===== src/rtl/program_sequencer.sv =====
// program_sequencer: program counter with a return-address stack.
// Each rising edge performs exactly one action, chosen by priority:
// stall > ret > call > jump > increment. A call on a full stack or a ret on
// an empty stack falls back to a plain increment and sets a sticky flag.
// All outputs come straight from registers.
module program_sequencer #(
  parameter int                ADDR_W      = 8,
  parameter int                STACK_DEPTH = 4,
  parameter logic [ADDR_W-1:0] RESET_ADDR  = '0
) (
  input  logic                               clk,
  input  logic                               clr,
  input  logic                               stall,
  input  logic                               jump,
  input  logic                               call,
  input  logic                               ret,
  input  logic [ADDR_W-1:0]                  target,
  output logic [ADDR_W-1:0]                  pc,
  output logic [$clog2(STACK_DEPTH+1)-1:0]   depth,
  output logic                               overflow,
  output logic                               underflow
);

  localparam int DEPTH_W = $clog2(STACK_DEPTH + 1);
  localparam int IDX_W   = (STACK_DEPTH > 1) ? $clog2(STACK_DEPTH) : 1;

  localparam logic [DEPTH_W-1:0] DEPTH_EMPTY = '0;
  localparam logic [DEPTH_W-1:0] DEPTH_FULL  = DEPTH_W'(STACK_DEPTH);

  // Action selected for the coming edge.
  localparam logic [2:0] ACT_HOLD  = 3'd0;  // stall: nothing moves
  localparam logic [2:0] ACT_POP   = 3'd1;  // ret with entries available
  localparam logic [2:0] ACT_UNDER = 3'd2;  // ret on empty stack
  localparam logic [2:0] ACT_PUSH  = 3'd3;  // call with room on the stack
  localparam logic [2:0] ACT_OVER  = 3'd4;  // call on full stack
  localparam logic [2:0] ACT_JUMP  = 3'd5;  // plain jump
  localparam logic [2:0] ACT_INC   = 3'd6;  // sequential fetch

  logic [ADDR_W-1:0]  pc_q,        pc_d;
  logic [DEPTH_W-1:0] depth_q,     depth_d;
  logic               overflow_q,  overflow_d;
  logic               underflow_q, underflow_d;

  logic [ADDR_W-1:0]  stack_q [STACK_DEPTH];

  logic [2:0]         act;
  logic [ADDR_W-1:0]  pc_inc;
  logic               stack_empty;
  logic               stack_full;
  logic [IDX_W-1:0]   push_idx;
  logic [IDX_W-1:0]   pop_idx;
  logic               push_en;

  // pc+1 wraps naturally at 2^ADDR_W; this is also the return address.
  assign pc_inc      = pc_q + ADDR_W'(1);
  assign stack_empty = (depth_q == DEPTH_EMPTY);
  assign stack_full  = (depth_q == DEPTH_FULL);

  // The next free slot is stack[depth]; the top is stack[depth-1]. Only the
  // low index bits are kept: a push never happens when depth equals
  // STACK_DEPTH, and a pop never happens when depth is zero, so the
  // truncated or wrapped indices are only ever used when they are in range.
  assign push_idx = depth_q[IDX_W-1:0];
  assign pop_idx  = push_idx - IDX_W'(1);

  // Priority decode of the control inputs into a single action.
  always_comb begin
    // NOTE: every signal assigned in a combinational block gets a default
    // first, so no path leaves it unassigned and no latch is inferred.
    act = ACT_INC;
    if (stall) begin
      act = ACT_HOLD;
    end else if (ret) begin
      act = stack_empty ? ACT_UNDER : ACT_POP;
    end else if (call) begin
      act = stack_full ? ACT_OVER : ACT_PUSH;
    end else if (jump) begin
      act = ACT_JUMP;
    end
  end

  // Next-state values for pc, depth and the sticky flags.
  always_comb begin
    pc_d        = pc_q;
    depth_d     = depth_q;
    overflow_d  = overflow_q;
    underflow_d = underflow_q;
    push_en     = 1'b0;
    case (act)
      ACT_HOLD: ;
      ACT_POP: begin
        pc_d    = stack_q[pop_idx];
        depth_d = depth_q - DEPTH_W'(1);
      end
      ACT_UNDER: begin
        pc_d        = pc_inc;
        underflow_d = 1'b1;
      end
      ACT_PUSH: begin
        pc_d    = target;
        depth_d = depth_q + DEPTH_W'(1);
        push_en = 1'b1;
      end
      ACT_OVER: begin
        pc_d       = pc_inc;
        overflow_d = 1'b1;
      end
      ACT_JUMP: pc_d = target;
      default:  pc_d = pc_inc;
    endcase
  end

  // Control state: pc, stack depth and sticky flags, cleared asynchronously.
  always_ff @(posedge clk or posedge clr) begin
    if (clr) begin
      // NOTE: registers use non-blocking assignments so every flop samples
      // the pre-edge value of its inputs, regardless of block ordering.
      pc_q        <= RESET_ADDR;
      depth_q     <= DEPTH_EMPTY;
      overflow_q  <= 1'b0;
      underflow_q <= 1'b0;
    end else begin
      pc_q        <= pc_d;
      depth_q     <= depth_d;
      overflow_q  <= overflow_d;
      underflow_q <= underflow_d;
    end
  end

  // Return-address storage, written on a successful call.
  // NOTE: the stack array has no reset; depth=0 after clr makes every entry
  // unreachable, so clearing it would only add reset fan-out.
  always_ff @(posedge clk) begin
    if (push_en) begin
      stack_q[push_idx] <= pc_inc;
    end
  end

  assign pc        = pc_q;
  assign depth     = depth_q;
  assign overflow  = overflow_q;
  assign underflow = underflow_q;

endmodule

===== config.mk =====
export PLATFORM = asap7
export DESIGN_NAME = program_sequencer
export DESIGN_NICKNAME = d
export VERILOG_FILES = /design/src/rtl/program_sequencer.sv
export SDC_FILE = /design/constraint.sdc
export NUM_CORES = 1
export LEC_CHECK = 0
export BUFFER_PORTS_ARGS = -buffer_cell BUFx2_ASAP7_75t_R
export CORE_MARGIN = 1
export CORE_UTILIZATION = 34
export CORNER = WC
export CTS_BUF_LIST = BUFx8_ASAP7_75t_R
export CTS_CLUSTER_SIZE = 24
export DETAILED_ROUTE_END_ITERATION = 12
export PLACE_DENSITY = 0.56
export SLEW_MARGIN = 30
export SYNTH_ARGS = -nofsm -noshare
export SYNTH_HDL_FRONTEND = slang
export SYNTH_SLANG_ARGS = --single-unit

===== constraint.sdc =====
# times in ps, capacitances in fF
create_clock -name clk -period 460 [get_ports clk]
set_input_delay 23 -clock clk [delete_from_list [all_inputs] [get_ports clk]]
set_output_delay 23 -clock clk [all_outputs]
set_load 1 [all_outputs]

# Yosys cells after proc, flatten, opt, wreduce, memory -nomap -nowiden
# Memory sizes are Yosys's and may differ from the RTL's.
# Index checks and enable logic that the tools add are counted.
word_totals:
  reg_bits: 13
  ramBits: 32
  in_bits: 14
  out_inout_bits: 13
  elab_cells: 30
  mem_count: 1
mem_list:
  columns: ["name", "depth", "width", "rd", "rd_clocked_by_memory_dff", "write_ports", "line", "source"]
  rows:
  - ["stack_q", 4, 8, 1, 0, 1, "44", "logic [ADDR_W-1:0] stack_q [STACK_DEPTH];"]
op_classes:
  add_sub_neg: 4
  eq_ne: 6
  n_mux: 11
  reduce_logical: 4
ops:
  columns: ["cell", "n"]
  rows:
  - ["one-hot mux 8 bit (3 select lines)", 1]
  - ["2-to-1 mux 3 bit", 4]
  - ["equality test 3 bit (second input constant)", 3]
  - ["adder 8 x 1 -> 8 bit (second input constant)", 1]
  - ["equality test 3 x 2 -> 1 bit (second input constant)", 2]
  - ["zero test 3 bit", 2]
  - ["one-hot mux 3 bit (2 select lines)", 1]
  - ["2-to-1 mux 2 bit", 2]
  - ["adder 3 x 1 -> 3 bit (second input constant)", 1]
  - ["equality test 3 x 1 -> 1 bit (second input constant)", 1]
  - ["2-to-1 mux 1 bit", 3]
  - ["subtractor 3 x 1 -> 3 bit (second input constant)", 1]
  - ["nonzero test 2 bit", 1]
  - ["OR reduction 2 bit", 1]
  - ["subtractor 2 x 1 -> 2 bit (second input constant)", 1]

# Logic depth before layout (Yosys ltp)
# Gate-level depths: netlist of the first run.
depth:
  depth_word: 9
  ltp_mapped: 6
  mapped_depth_nobuf: 4

# Worst setup path before layout of the first run
# OpenSTA, ideal clock, no wires.
synth_timing:
  path_type: "reg2reg"
  startpoint: "register depth_q[1] (netlist: depth[1])"
  endpoint: "memory stack_q[2][6]"
  arrival_time_ps: 343.6
  slack_ps: 88.2
  stages_incl_launch_ff: 7
  n_path_buf: 3
  cell_sequence: "DFFASRHQNx1 BUFx3 OR5x1 BUFx3 BUFx6f NAND2x1 OA21x2"
synth_between:
  elab_chain_cells: 9
synth_rtl:
  columns: ["element", "line", "source"]
  rows:
  - ["from (decl)", "40", "logic [DEPTH_W-1:0] depth_q, depth_d;"]
  - ["from (signal assigned)", "124", "depth_q <= depth_d;"]
  - ["equality test 3 bit", "57", "assign stack_full = (depth_q == DEPTH_FULL);"]
  - ["2-to-1 mux 3 bit", "76", "act = stack_full ? ACT_OVER : ACT_PUSH;"]
  - ["2-to-1 mux 3 bit", "75", "end else if (call) begin"]
  - ["2-to-1 mux 3 bit", "73", "end else if (ret) begin"]
  - ["2-to-1 mux 3 bit", "71", "if (stall) begin"]
  - ["equality test 3 x 2 -> 1 bit", "89", "case (act)"]
  - ["2-to-1 mux 1 bit", "89", null]
  - ["2-to-1 mux 1 bit", "134", "if (push_en) begin"]
  - ["2-to-1 mux 1 bit (implied by the code)", "135", "stack_q[push_idx] <= pc_inc;"]
  - ["to (decl)", "44", null]
# Several ways; a longest one is shown, not always the timed one.

# Worst setup path in the final report of the first run
layout_timing:
  startpoint: "register depth_q[1] (netlist: depth[1])"
  endpoint: "memory stack_q[2][7]"
# The elaborated chain is that of the path after synthesis.

==> impl_metrics.yaml, run 1 <==
global_routing:
  grt_max_degree: 29
  overflow: 0
  grt_usage_pct: 5.66
  grt_pass1_wl_um: 1170
  grt_pass1_vias: 2360
floorplan:
  die_w_um: 12.6
  die_h_um: 12.6
  start_util_pct: 35.4
  io-pin-count: 27
  core_um2: 108
  dieArea_um2: 159
  num_rows: 38
logic_synthesis:
  synth.area.top_cells: "DFFHQNx1 24%, DFFASRHQNx1 13%, NAND2x1 11%"
  synth_area_per_cell_um2: 0.136
  synth_common_cells: "50 x NAND2x1, 40 x OA21x2, 32 x DFFHQNx1"
  ys_seq_area_share_pct: 37.3
  synth.most_common_cell: "NAND2x1"
  synth_top_area_cell: "DFFHQNx1"
  synth_cell_types: 32
  syn_area_um2: 38.2
  ys.flop_type: "DFFHQNx1"
  yosysWarnings: 1
  synth_top_area_share_pct: 24.4
  ys_seq_elements: 45
  synth_cells: 281
  async_flop_share_pct: 28.9
clock_tree:
  cts_tree: "done"
  cts_buffers: 5
  cts_resized: 0
  cts.reportedPaths.clkPinSlew_ps: 26
  postCtsSetupBuffers: 0
  ctsRootBufferMaster: "BUFx8"
  htree_num_levels: 2
  cts.sinks: 45
  insertion_delay_ps: 70
  cts_buffer_depth: 2
setup_path:
  critPathMostFrequentCell: "BUFx2"
  cp-start-kind: "flop"
  criticalPathCategory: "flop to flop"
  cp_cell_sequence: "BUFx2, OR5x1, BUFx2, NAND2x1, OA21x2"
  cp.arrival_ps: 463
  crit_required_ps: 511
  slowest_stage: "DFFASRHQNx1"
  crit_family: "flip-flops"
  critPathMaxStageDelay_ps: 129
  critPathMaxFanout: 16
  cp-end-kind: "flop"
  crit_buf_inv: 2
placed_design:
  place_ws_ps: 47.1
  gp_congestion: 0.538
  port_buffers: 26
  dp_hpwl_um: 522
  place_area_um2: 41.5
timing:
  tightestPinTransition_ps: 176
  period_share_pct: 89.6
  min_period_ps: 412
  timing.fmax_mhz: 2430
  final.setup.worst_slack_ps: 47.9
  rsz0062_at_grt: "no"
  finalSetupViolations: 0
  finalSetupTns_ps: 0
  hold_violations: 0
  drv_slew: 0
  max-slew-margin-rel_pct: 45.1
  clock_skew_ps: 4.10
route:
  drcViolationCount: 0
  dr_total_vias: 2486
  viasPerCell: 6.33
  drt-total-wl_um: 716
  routedWlPerCell_um: 1.82
  drtAntennaViolNets: 0
  firstDrtPassIters: 4
  m2Wirelength_um: 328
  dr_wl_m4_um: 31
  route.m3.wl_um: 329
  drtIter0Drc: 67
cells_and_area:
  post-route-util_pct: 39.6
  multi_input_area_um2: 20.3
  syn2layout_area_growth_pct: 11.8
  drive_gt1_share_pct: 44.5
  nNetsFinal: 330
  seqCellArea_um2: 14.3
  antennaDiodeCount: 0
  fin_area_um2: 42.7
  fillers: 543
outcome:
  status: "completed"
power:
  p_leak_uw: 0.411
  power_per_cell_area_nw_per_um2: 11500
  irDropWorstVdd_mv: 3.79
min_path:
  hp-class: "input pin to flop"
run:
  drv_cap: 0
[kinds of logic (layout without fill, tap and decap cells)]
logic type	Yosys count	after routing	synth area share, %
AOI/OAI and AO/OA	93	93	31.1
xor gates and xnor gates	7	7	2.94
buffers and inverters	55	79	9.58
DFF	45	45	37.3
other	1	13	0.114
and+or+nand+nor	80	80	19.0
[stage by stage]
step	total power [uW]	hold WS, ps	std cells
2_1_floorplan	400	36.7	293
3_3_place_gp	429	76.6	384
3_5_place_dp	430	78.6	384
4_1_cts	495	14.8	393
5_1_grt	514	15.8	393
6_report	492	16.7	393
[power by group]
group / switching (uW) / total [uW] / internal (uW)
Sequential: 38.7 / 204 / 165
Combinational: 96.5 / 222 / 125
Clock: 30.3 / 66.0 / 35.7
Total: 166 / 492 / 326
[layout by cell type, fill, tap and decap left out]
| master | synthesis | final |
|---|---|---|
| AOI22x1 | 1 | 1 |
| BUFx3 | 8 | 1 |
| BUFx8 | 0 | 6 |
| OR3x1 | 3 | 3 |
| BUFx2 | 7 | 37 |
| AND4x1 | 2 | 2 |
| OR2x2 | 2 | 2 |
| AND3x1 | 2 | 2 |
| INVx2 | 3 | 3 |
| OA21x2 | 40 | 40 |
| AO221x1 | 1 | 1 |
| AND4x2 | 1 | 1 |
| AO31x2 | 8 | 8 |
| DFFASRHQNx1 | 13 | 13 |
| OA31x2 | 9 | 9 |
| AO21x2 | 1 | 1 |
| OR4x1 | 1 | 1 |
| OR5x2 | 1 | 1 |
| AO21x1 | 10 | 10 |
| OA211x2 | 20 | 20 |
| XNOR2x2 | 6 | 6 |
| NAND2x1 | 50 | 50 |
| NOR2x1 | 9 | 9 |
| TIEHIx1 | 1 | 13 |
| OR5x1 | 4 | 4 |
| AND2x2 | 4 | 4 |
| INVx1 | 30 | 31 |
| DFFHQNx1 | 32 | 32 |
| XOR2x2 | 1 | 1 |
| AND5x1 | 1 | 1 |
| INVx3 | 0 | 1 |
| OAI21x1 | 3 | 3 |
[worst paths after layout]
kind,startpoint,to,slack [ps],cells past startpoint
worst min-delay path,target[5],pc[5]$_DFFE_PP0N_,17,3
worst max-delay path,depth[1]$_DFFE_PP0P_,stack_q[2][7]$_DFFE_PP_,48,5
worst min register to register,stack_q[1][1]$_DFFE_PP_,stack_q[1][1]$_DFFE_PP_,98,2
worst max register to register,depth[1]$_DFFE_PP0P_,stack_q[2][7]$_DFFE_PP_,48,5
max in group asynchronous,clr,pc[0]$_DFFE_PP0N_,400,3
min in group asynchronous,clr,depth[1]$_DFFE_PP0P_,23,3
[flip-flops by register name, indices dropped and copies added (netlist names)]
register / cells
stack_q: 32
pc: 8
depth: 3
underflow: 1
overflow: 1
[layer usage]
layer	vias to the layer above	global-route usage [%]	share of wire (%)
M3	79	10.8	46
M7	-	0	0
M1	1007	-	-
M4	23	1.48	4.3
M2	1377	13.4	46
M6	0	0	0
M5	0	2.09	3.6
[final cells by class]
type	count	area share [%]
clock buffer	6	2.46
clock inverter	2	0.273
inverter	33	3.48
multi-input combinational	180	47.4
sequential	45	33.4
tap	76	5.19
tie	13	1.33
timing repair buffer	38	6.52
[worst register-to-register path, stage by stage, from the launching register on]
cell and delay [ps]:
DFFASRHQNx1 129, BUFx2 62, OR5x1 71, BUFx2 64, NAND2x1 32, OA21x2 36
[timing repair]
item | in CTS | in global routing
hold buffers | 1 | 0
endpoints found under the hold margin | 1 | 0
endpoints found under the setup margin | 0 | 0
Note: power is estimated with default switching activity, not from simulation.
==> run 2: changes to the inputs <==
Settings changed: CORE_MARGIN 1 to 2.
==> run 2 against run 1 <==
Effect of this change:
- clock skew down 0.14 ps
- worst setup slack better by 18 ps
- combinational power rose by 2%
- power up 0.62%
- sequential share of layout area decreased by 0.16 points
- critical endpoint is now pc[7]$_DFFE_PP0N_
- largest cell class unchanged
- largest power group unchanged
==> impl_metrics.yaml, run 2 (synthesis results as in run 1) <==
outcome:
  status: "completed"
floorplan:
  die_w_um: 14.6
  die_h_um: 14.6
  num_rows: 38
  io-pin-count: 27
  dieArea_um2: 213
  start_util_pct: 35.4
  core_um2: 108
run:
  drv_cap: 0
power:
  p_leak_uw: 0.415
  total_power_uw: 495
  irDropWorstVdd_mv: 4.50
  power_per_cell_area_nw_per_um2: 11500
clock_tree:
  insertion_delay_ps: 69
  cts_tree: "done"
  cts_buffers: 5
  htree_num_levels: 2
  cts.reportedPaths.clkPinSlew_ps: 26
  cts_buffer_depth: 2
  postCtsSetupBuffers: 0
  ctsRootBufferMaster: "BUFx8"
  cts.sinks: 45
route:
  firstDrtPassIters: 3
  dr_total_vias: 2506
  drt-total-wl_um: 708
  drtIter0Drc: 58
  drtAntennaViolNets: 0
  drcViolationCount: 0
  viasPerCell: 6.36
  routedWlPerCell_um: 1.80
setup_path:
  crit-reg2reg-launch: "depth[0]$_DFFE_PP0P_"
  slowest_stage: "DFFASRHQNx1"
  critPathMaxFanout: 9
  crit_required_ps: 501
  cp-end-kind: "flop"
  cp.arrival_ps: 436
  cp-start-kind: "flop"
  r2r_slack_ps: 65
  critPathMaxStageDelay_ps: 129
  r2r_end: "pc[7]$_DFFE_PP0N_"
  r2r_cells: 4
  criticalPathCategory: "flop to flop"
  cp_cell_sequence: "AND2x2, AND4x1, OA211x2, OA31x2"
cells_and_area:
  top_register: "stack_q"
  antennaDiodeCount: 0
  syn2layout_area_growth_pct: 12.4
  drive_gt1_share_pct: 45.0
  final_cell_mix: "50 x NAND2x1, 40 x OA21x2, 36 x BUFx2"
  largest_reg_flops: 32
  fillers: 542
  nNetsFinal: 331
  mostFrequentLayoutCell: "NAND2x1"
timing:
  clock_skew_ps: 3.96
  timing.fmax_mhz: 2530
  min_period_ps: 395
  drv_slew: 0
  fin_hold_ws_ps: 18.1
  finalSetupViolations: 0
  finalSetupTns_ps: 0
  max-slew-margin-rel_pct: 44.8
  period_share_pct: 85.8
  hold_violations: 0
  rsz0062_at_grt: "no"
  tightestPinTransition_ps: 177
min_path:
  min_path_cells: 3
  holdPathEnd: "pc[7]$_DFFE_PP0N_"
  hp-class: "input pin to flop"
  min_from: "target[7]"
placed_design:
  dp_hpwl_um: 531
  gp_congestion: 0.537
  port_buffers: 26
global_routing:
  grt_max_degree: 31
  grt_pass1_vias: 2238
  grt_pass1_wl_um: 1140
  overflow: 0
  grt_usage_pct: 4.07
run 2: worst max-delay path, delay by kind of cell, from the launching register on:
kind            cells  cell delay (ps)
compound gates      2               97
flops               1              129
simple gates        2              138
run 2: metrics by stage:
stage	utilization, %	worst slack, ps	area (um^2)	instances
after global routing	39.7	53.7	42.9	394
after CTS	39.7	66.5	42.9	394
after detailed placement	38.6	66.5	41.7	385
after global placement	38.6	68.7	41.7	385
final	39.7	65.5	42.9	394
after floorplan	-	88.2	38.7	293
run 2: final cells by class:
type                       count  area, um^2  share of cell area [%]
timing repair buffer          39        2.95                    6.86
tie                           13       0.569                    1.32
clock buffer                   6        1.05                    2.44
sequential                    45        14.3                    33.2
inverter                      33        1.49                    3.46
clock inverter                 2       0.160                   0.374
tap                           76        2.22                    5.16
multi-input combinational    180        20.3                    47.2
run 2: worst max path at each step:
stage | startpoint | slack (ps) | to
2_1_floorplan | depth[1]$_DFFE_PP0P_ | 88 | stack_q[2][6]$_DFFE_PP_
3_3_place_gp | depth[0]$_DFFE_PP0P_ | 69 | pc[7]$_DFFE_PP0N_
3_5_place_dp | depth[1]$_DFFE_PP0P_ | 66 | stack_q[3][5]$_DFFE_PP_
4_1_cts | depth[0]$_DFFE_PP0P_ | 66 | pc[7]$_DFFE_PP0N_
5_1_grt | depth[0]$_DFFE_PP0P_ | 54 | pc[7]$_DFFE_PP0N_
6_report | depth[0]$_DFFE_PP0P_ | 65 | pc[7]$_DFFE_PP0N_
run 2: per-layer routing:
metal  vias to the layer above  wire (um)  share of wire, %  GRT usage [%]
M1                        1009          -                 -              -
M2                        1380        317                45           9.59
M3                          96        321                45           7.77
M4                          21         38               5.4           1.00
M5                           0         31               4.4           1.46
M6                           0          0                 0              0
M7                           -          0                 0              0
run 2: repair_timing:
| item | 4_1_cts | 5_1_grt |
|---|---|---|
| resized for setup | 0 | 0 |
| hold buffers | 1 | 0 |
| endpoints found under the hold margin | 12 | 0 |
run 2: where the power goes:
group	switching, uW	internal, uW	leakage [uW]
registers	35.0	165	0.137
logic	100	127	0.256
clock network	31.3	36.2	0.0223
==> run 3: changes to the inputs <==
Settings changed: CAP_MARGIN set to 0, CTS_BUF_LIST BUFx8_ASAP7_75t_R to BUFx16f_ASAP7_75t_R, MAX_ROUTING_LAYER set to M5.
==> run 3 against run 2 <==
Effect of this change:
- power grew 8.8%
- non-clock buffer count shrank 1
- critical path depth is the same
- routed wire length grew 1.3%
- largest cell class unchanged
==> impl_metrics.yaml, run 3 (synthesis results as in run 1) <==
clock_tree:
  htree_num_levels: 2
  cts_tree: "done"
  cts_buffers: 5
  cts.sinks: 45
  cts_buffer_depth: 2
  cts_resized: 0
  hold_buffers: 0
  cts.reportedPaths.clkPinSlew_ps: 17
  postCtsSetupBuffers: 0
  ctsRootBufferMaster: "BUFx16f"
  insertion_delay_ps: 56
power:
  p_leak_uw: 0.437
  total_power_uw: 539
  irDropWorstVdd_mv: 4.30
  power_per_cell_area_nw_per_um2: 12300
setup_path:
  cp.arrival_ps: 421
  critPathMaxFanout: 9
  r2r_cells: 4
  cp-end-kind: "flop"
  criticalPathCategory: "flop to flop"
  r2r_end: "pc[7]$_DFFE_PP0N_"
  crit-reg2reg-launch: "depth[0]$_DFFE_PP0P_"
  r2r_slack_ps: 65
  cp-start-kind: "flop"
  crit_required_ps: 485
timing:
  tightestPinTransition_ps: 174
  period_share_pct: 86.0
  max-slew-margin-rel_pct: 45.6
  timing.fmax_mhz: 2530
  finalSetupViolations: 0
  finalSetupTns_ps: 0
  rsz0062_at_grt: "no"
  drv_slew: 0
  clock_skew_ps: 3.79
  min_period_ps: 395
  hold_violations: 0
  final.setup.worst_slack_ps: 64.6
route:
  drtIter0Drc: 50
  dr_total_vias: 2475
  route.m3.wl_um: 328
  routedWlPerCell_um: 1.82
  drcViolationCount: 0
  drtAntennaViolNets: 0
  drt-total-wl_um: 717
  dr_wl_m4_um: 35
  viasPerCell: 6.30
  firstDrtPassIters: 2
  m2Wirelength_um: 321
placed_design:
  port_buffers: 26
  gp_congestion: 0.593
  place_ws_ps: 67.6
  dp_hpwl_um: 536
floorplan:
  num_rows: 38
  die_h_um: 14.6
  die_w_um: 14.6
  start_util_pct: 35.4
  dieArea_um2: 213
  io-pin-count: 27
  core_um2: 108
cells_and_area:
  fillers: 538
  nNetsFinal: 330
  antennaDiodeCount: 0
  drive_gt1_share_pct: 44.8
  final_cell_mix: "50 x NAND2x1, 40 x OA21x2, 35 x BUFx2"
  syn2layout_area_growth_pct: 14.5
  largest_reg_flops: 32
  mostFrequentLayoutCell: "NAND2x1"
  top_register: "stack_q"
global_routing:
  grt_pass1_vias: 2249
  grt_usage_pct: 5.28
  grt_max_degree: 31
  overflow: 0
  grt_pass1_wl_um: 1130
run:
  drv_cap: 0
outcome:
  status: "completed"
min_path:
  hp-class: "input pin to asynchronous set/reset pin"
-- run 3: cell count changes in the layout (fill, tap and decap cells not counted), sizes merged --
cell  change
BUF       -1
-- run 3: critical path, cell delays in order, from the launching register on --
cell	delay, ps
DFFASRHQNx1	125
AND2x2	56
AND4x1	83
OA211x2	59
OA31x2	39
-- run 3: worst max path at each step --
stage	startpoint	to	slack, ps	cells after the start
after floorplan	depth[1]$_DFFE_PP0P_	stack_q[2][6]$_DFFE_PP_	88	6
after global placement	depth[0]$_DFFE_PP0P_	pc[7]$_DFFE_PP0N_	69	4
after detailed placement	depth[1]$_DFFE_PP0P_	stack_q[2][6]$_DFFE_PP_	68	5
after CTS	depth[0]$_DFFE_PP0P_	pc[7]$_DFFE_PP0N_	66	4
after global routing	depth[0]$_DFFE_PP0P_	pc[7]$_DFFE_PP0N_	55	4
final	depth[0]$_DFFE_PP0P_	pc[7]$_DFFE_PP0N_	65	4
-- run 3: stage by stage --
stage	hold WS (ps)	instances	utilization, %	area (um^2)
floorplan	36.7	293	-	38.7
global placement	76.6	385	38.6	41.7
detailed placement	76.7	385	38.6	41.7
CTS	15.2	393	40.5	43.8
global route	20.8	393	40.5	43.8
finish	11.8	393	40.5	43.8
-- run 3: power breakdown --
group	internal, uW	switching, uW
Sequential	166	35.4
Clock	72.0	37.6
Combinational	127	100
Total	365	173
-- run 3: layout make-up --
| cell class | instances | area [um^2] | share of cell area, % |
|---|---|---|---|
| flip-flops and latches | 45 | 14.3 | 32.6 |
| tie cells | 13 | 0.569 | 1.30 |
| repair buffers | 38 | 2.87 | 6.56 |
| multi-input cells | 180 | 20.3 | 46.3 |
| inverters | 33 | 1.49 | 3.40 |
| clock buffers | 6 | 1.92 | 4.40 |
| clock inverters | 2 | 0.175 | 0.400 |
| well taps | 76 | 2.22 | 5.06 |
-- run 3: metal layers --
metal | share of wire, % | up-vias | track usage (%)
M2 | 45 | 1369 | 9.52
M1 | - | 1007 | -
M7 | 0 | - | -
M4 | 4.9 | 21 | 0.889
M5 | 4.5 | 0 | 1.53
M3 | 46 | 78 | 7.78
M6 | 0 | 0 | -
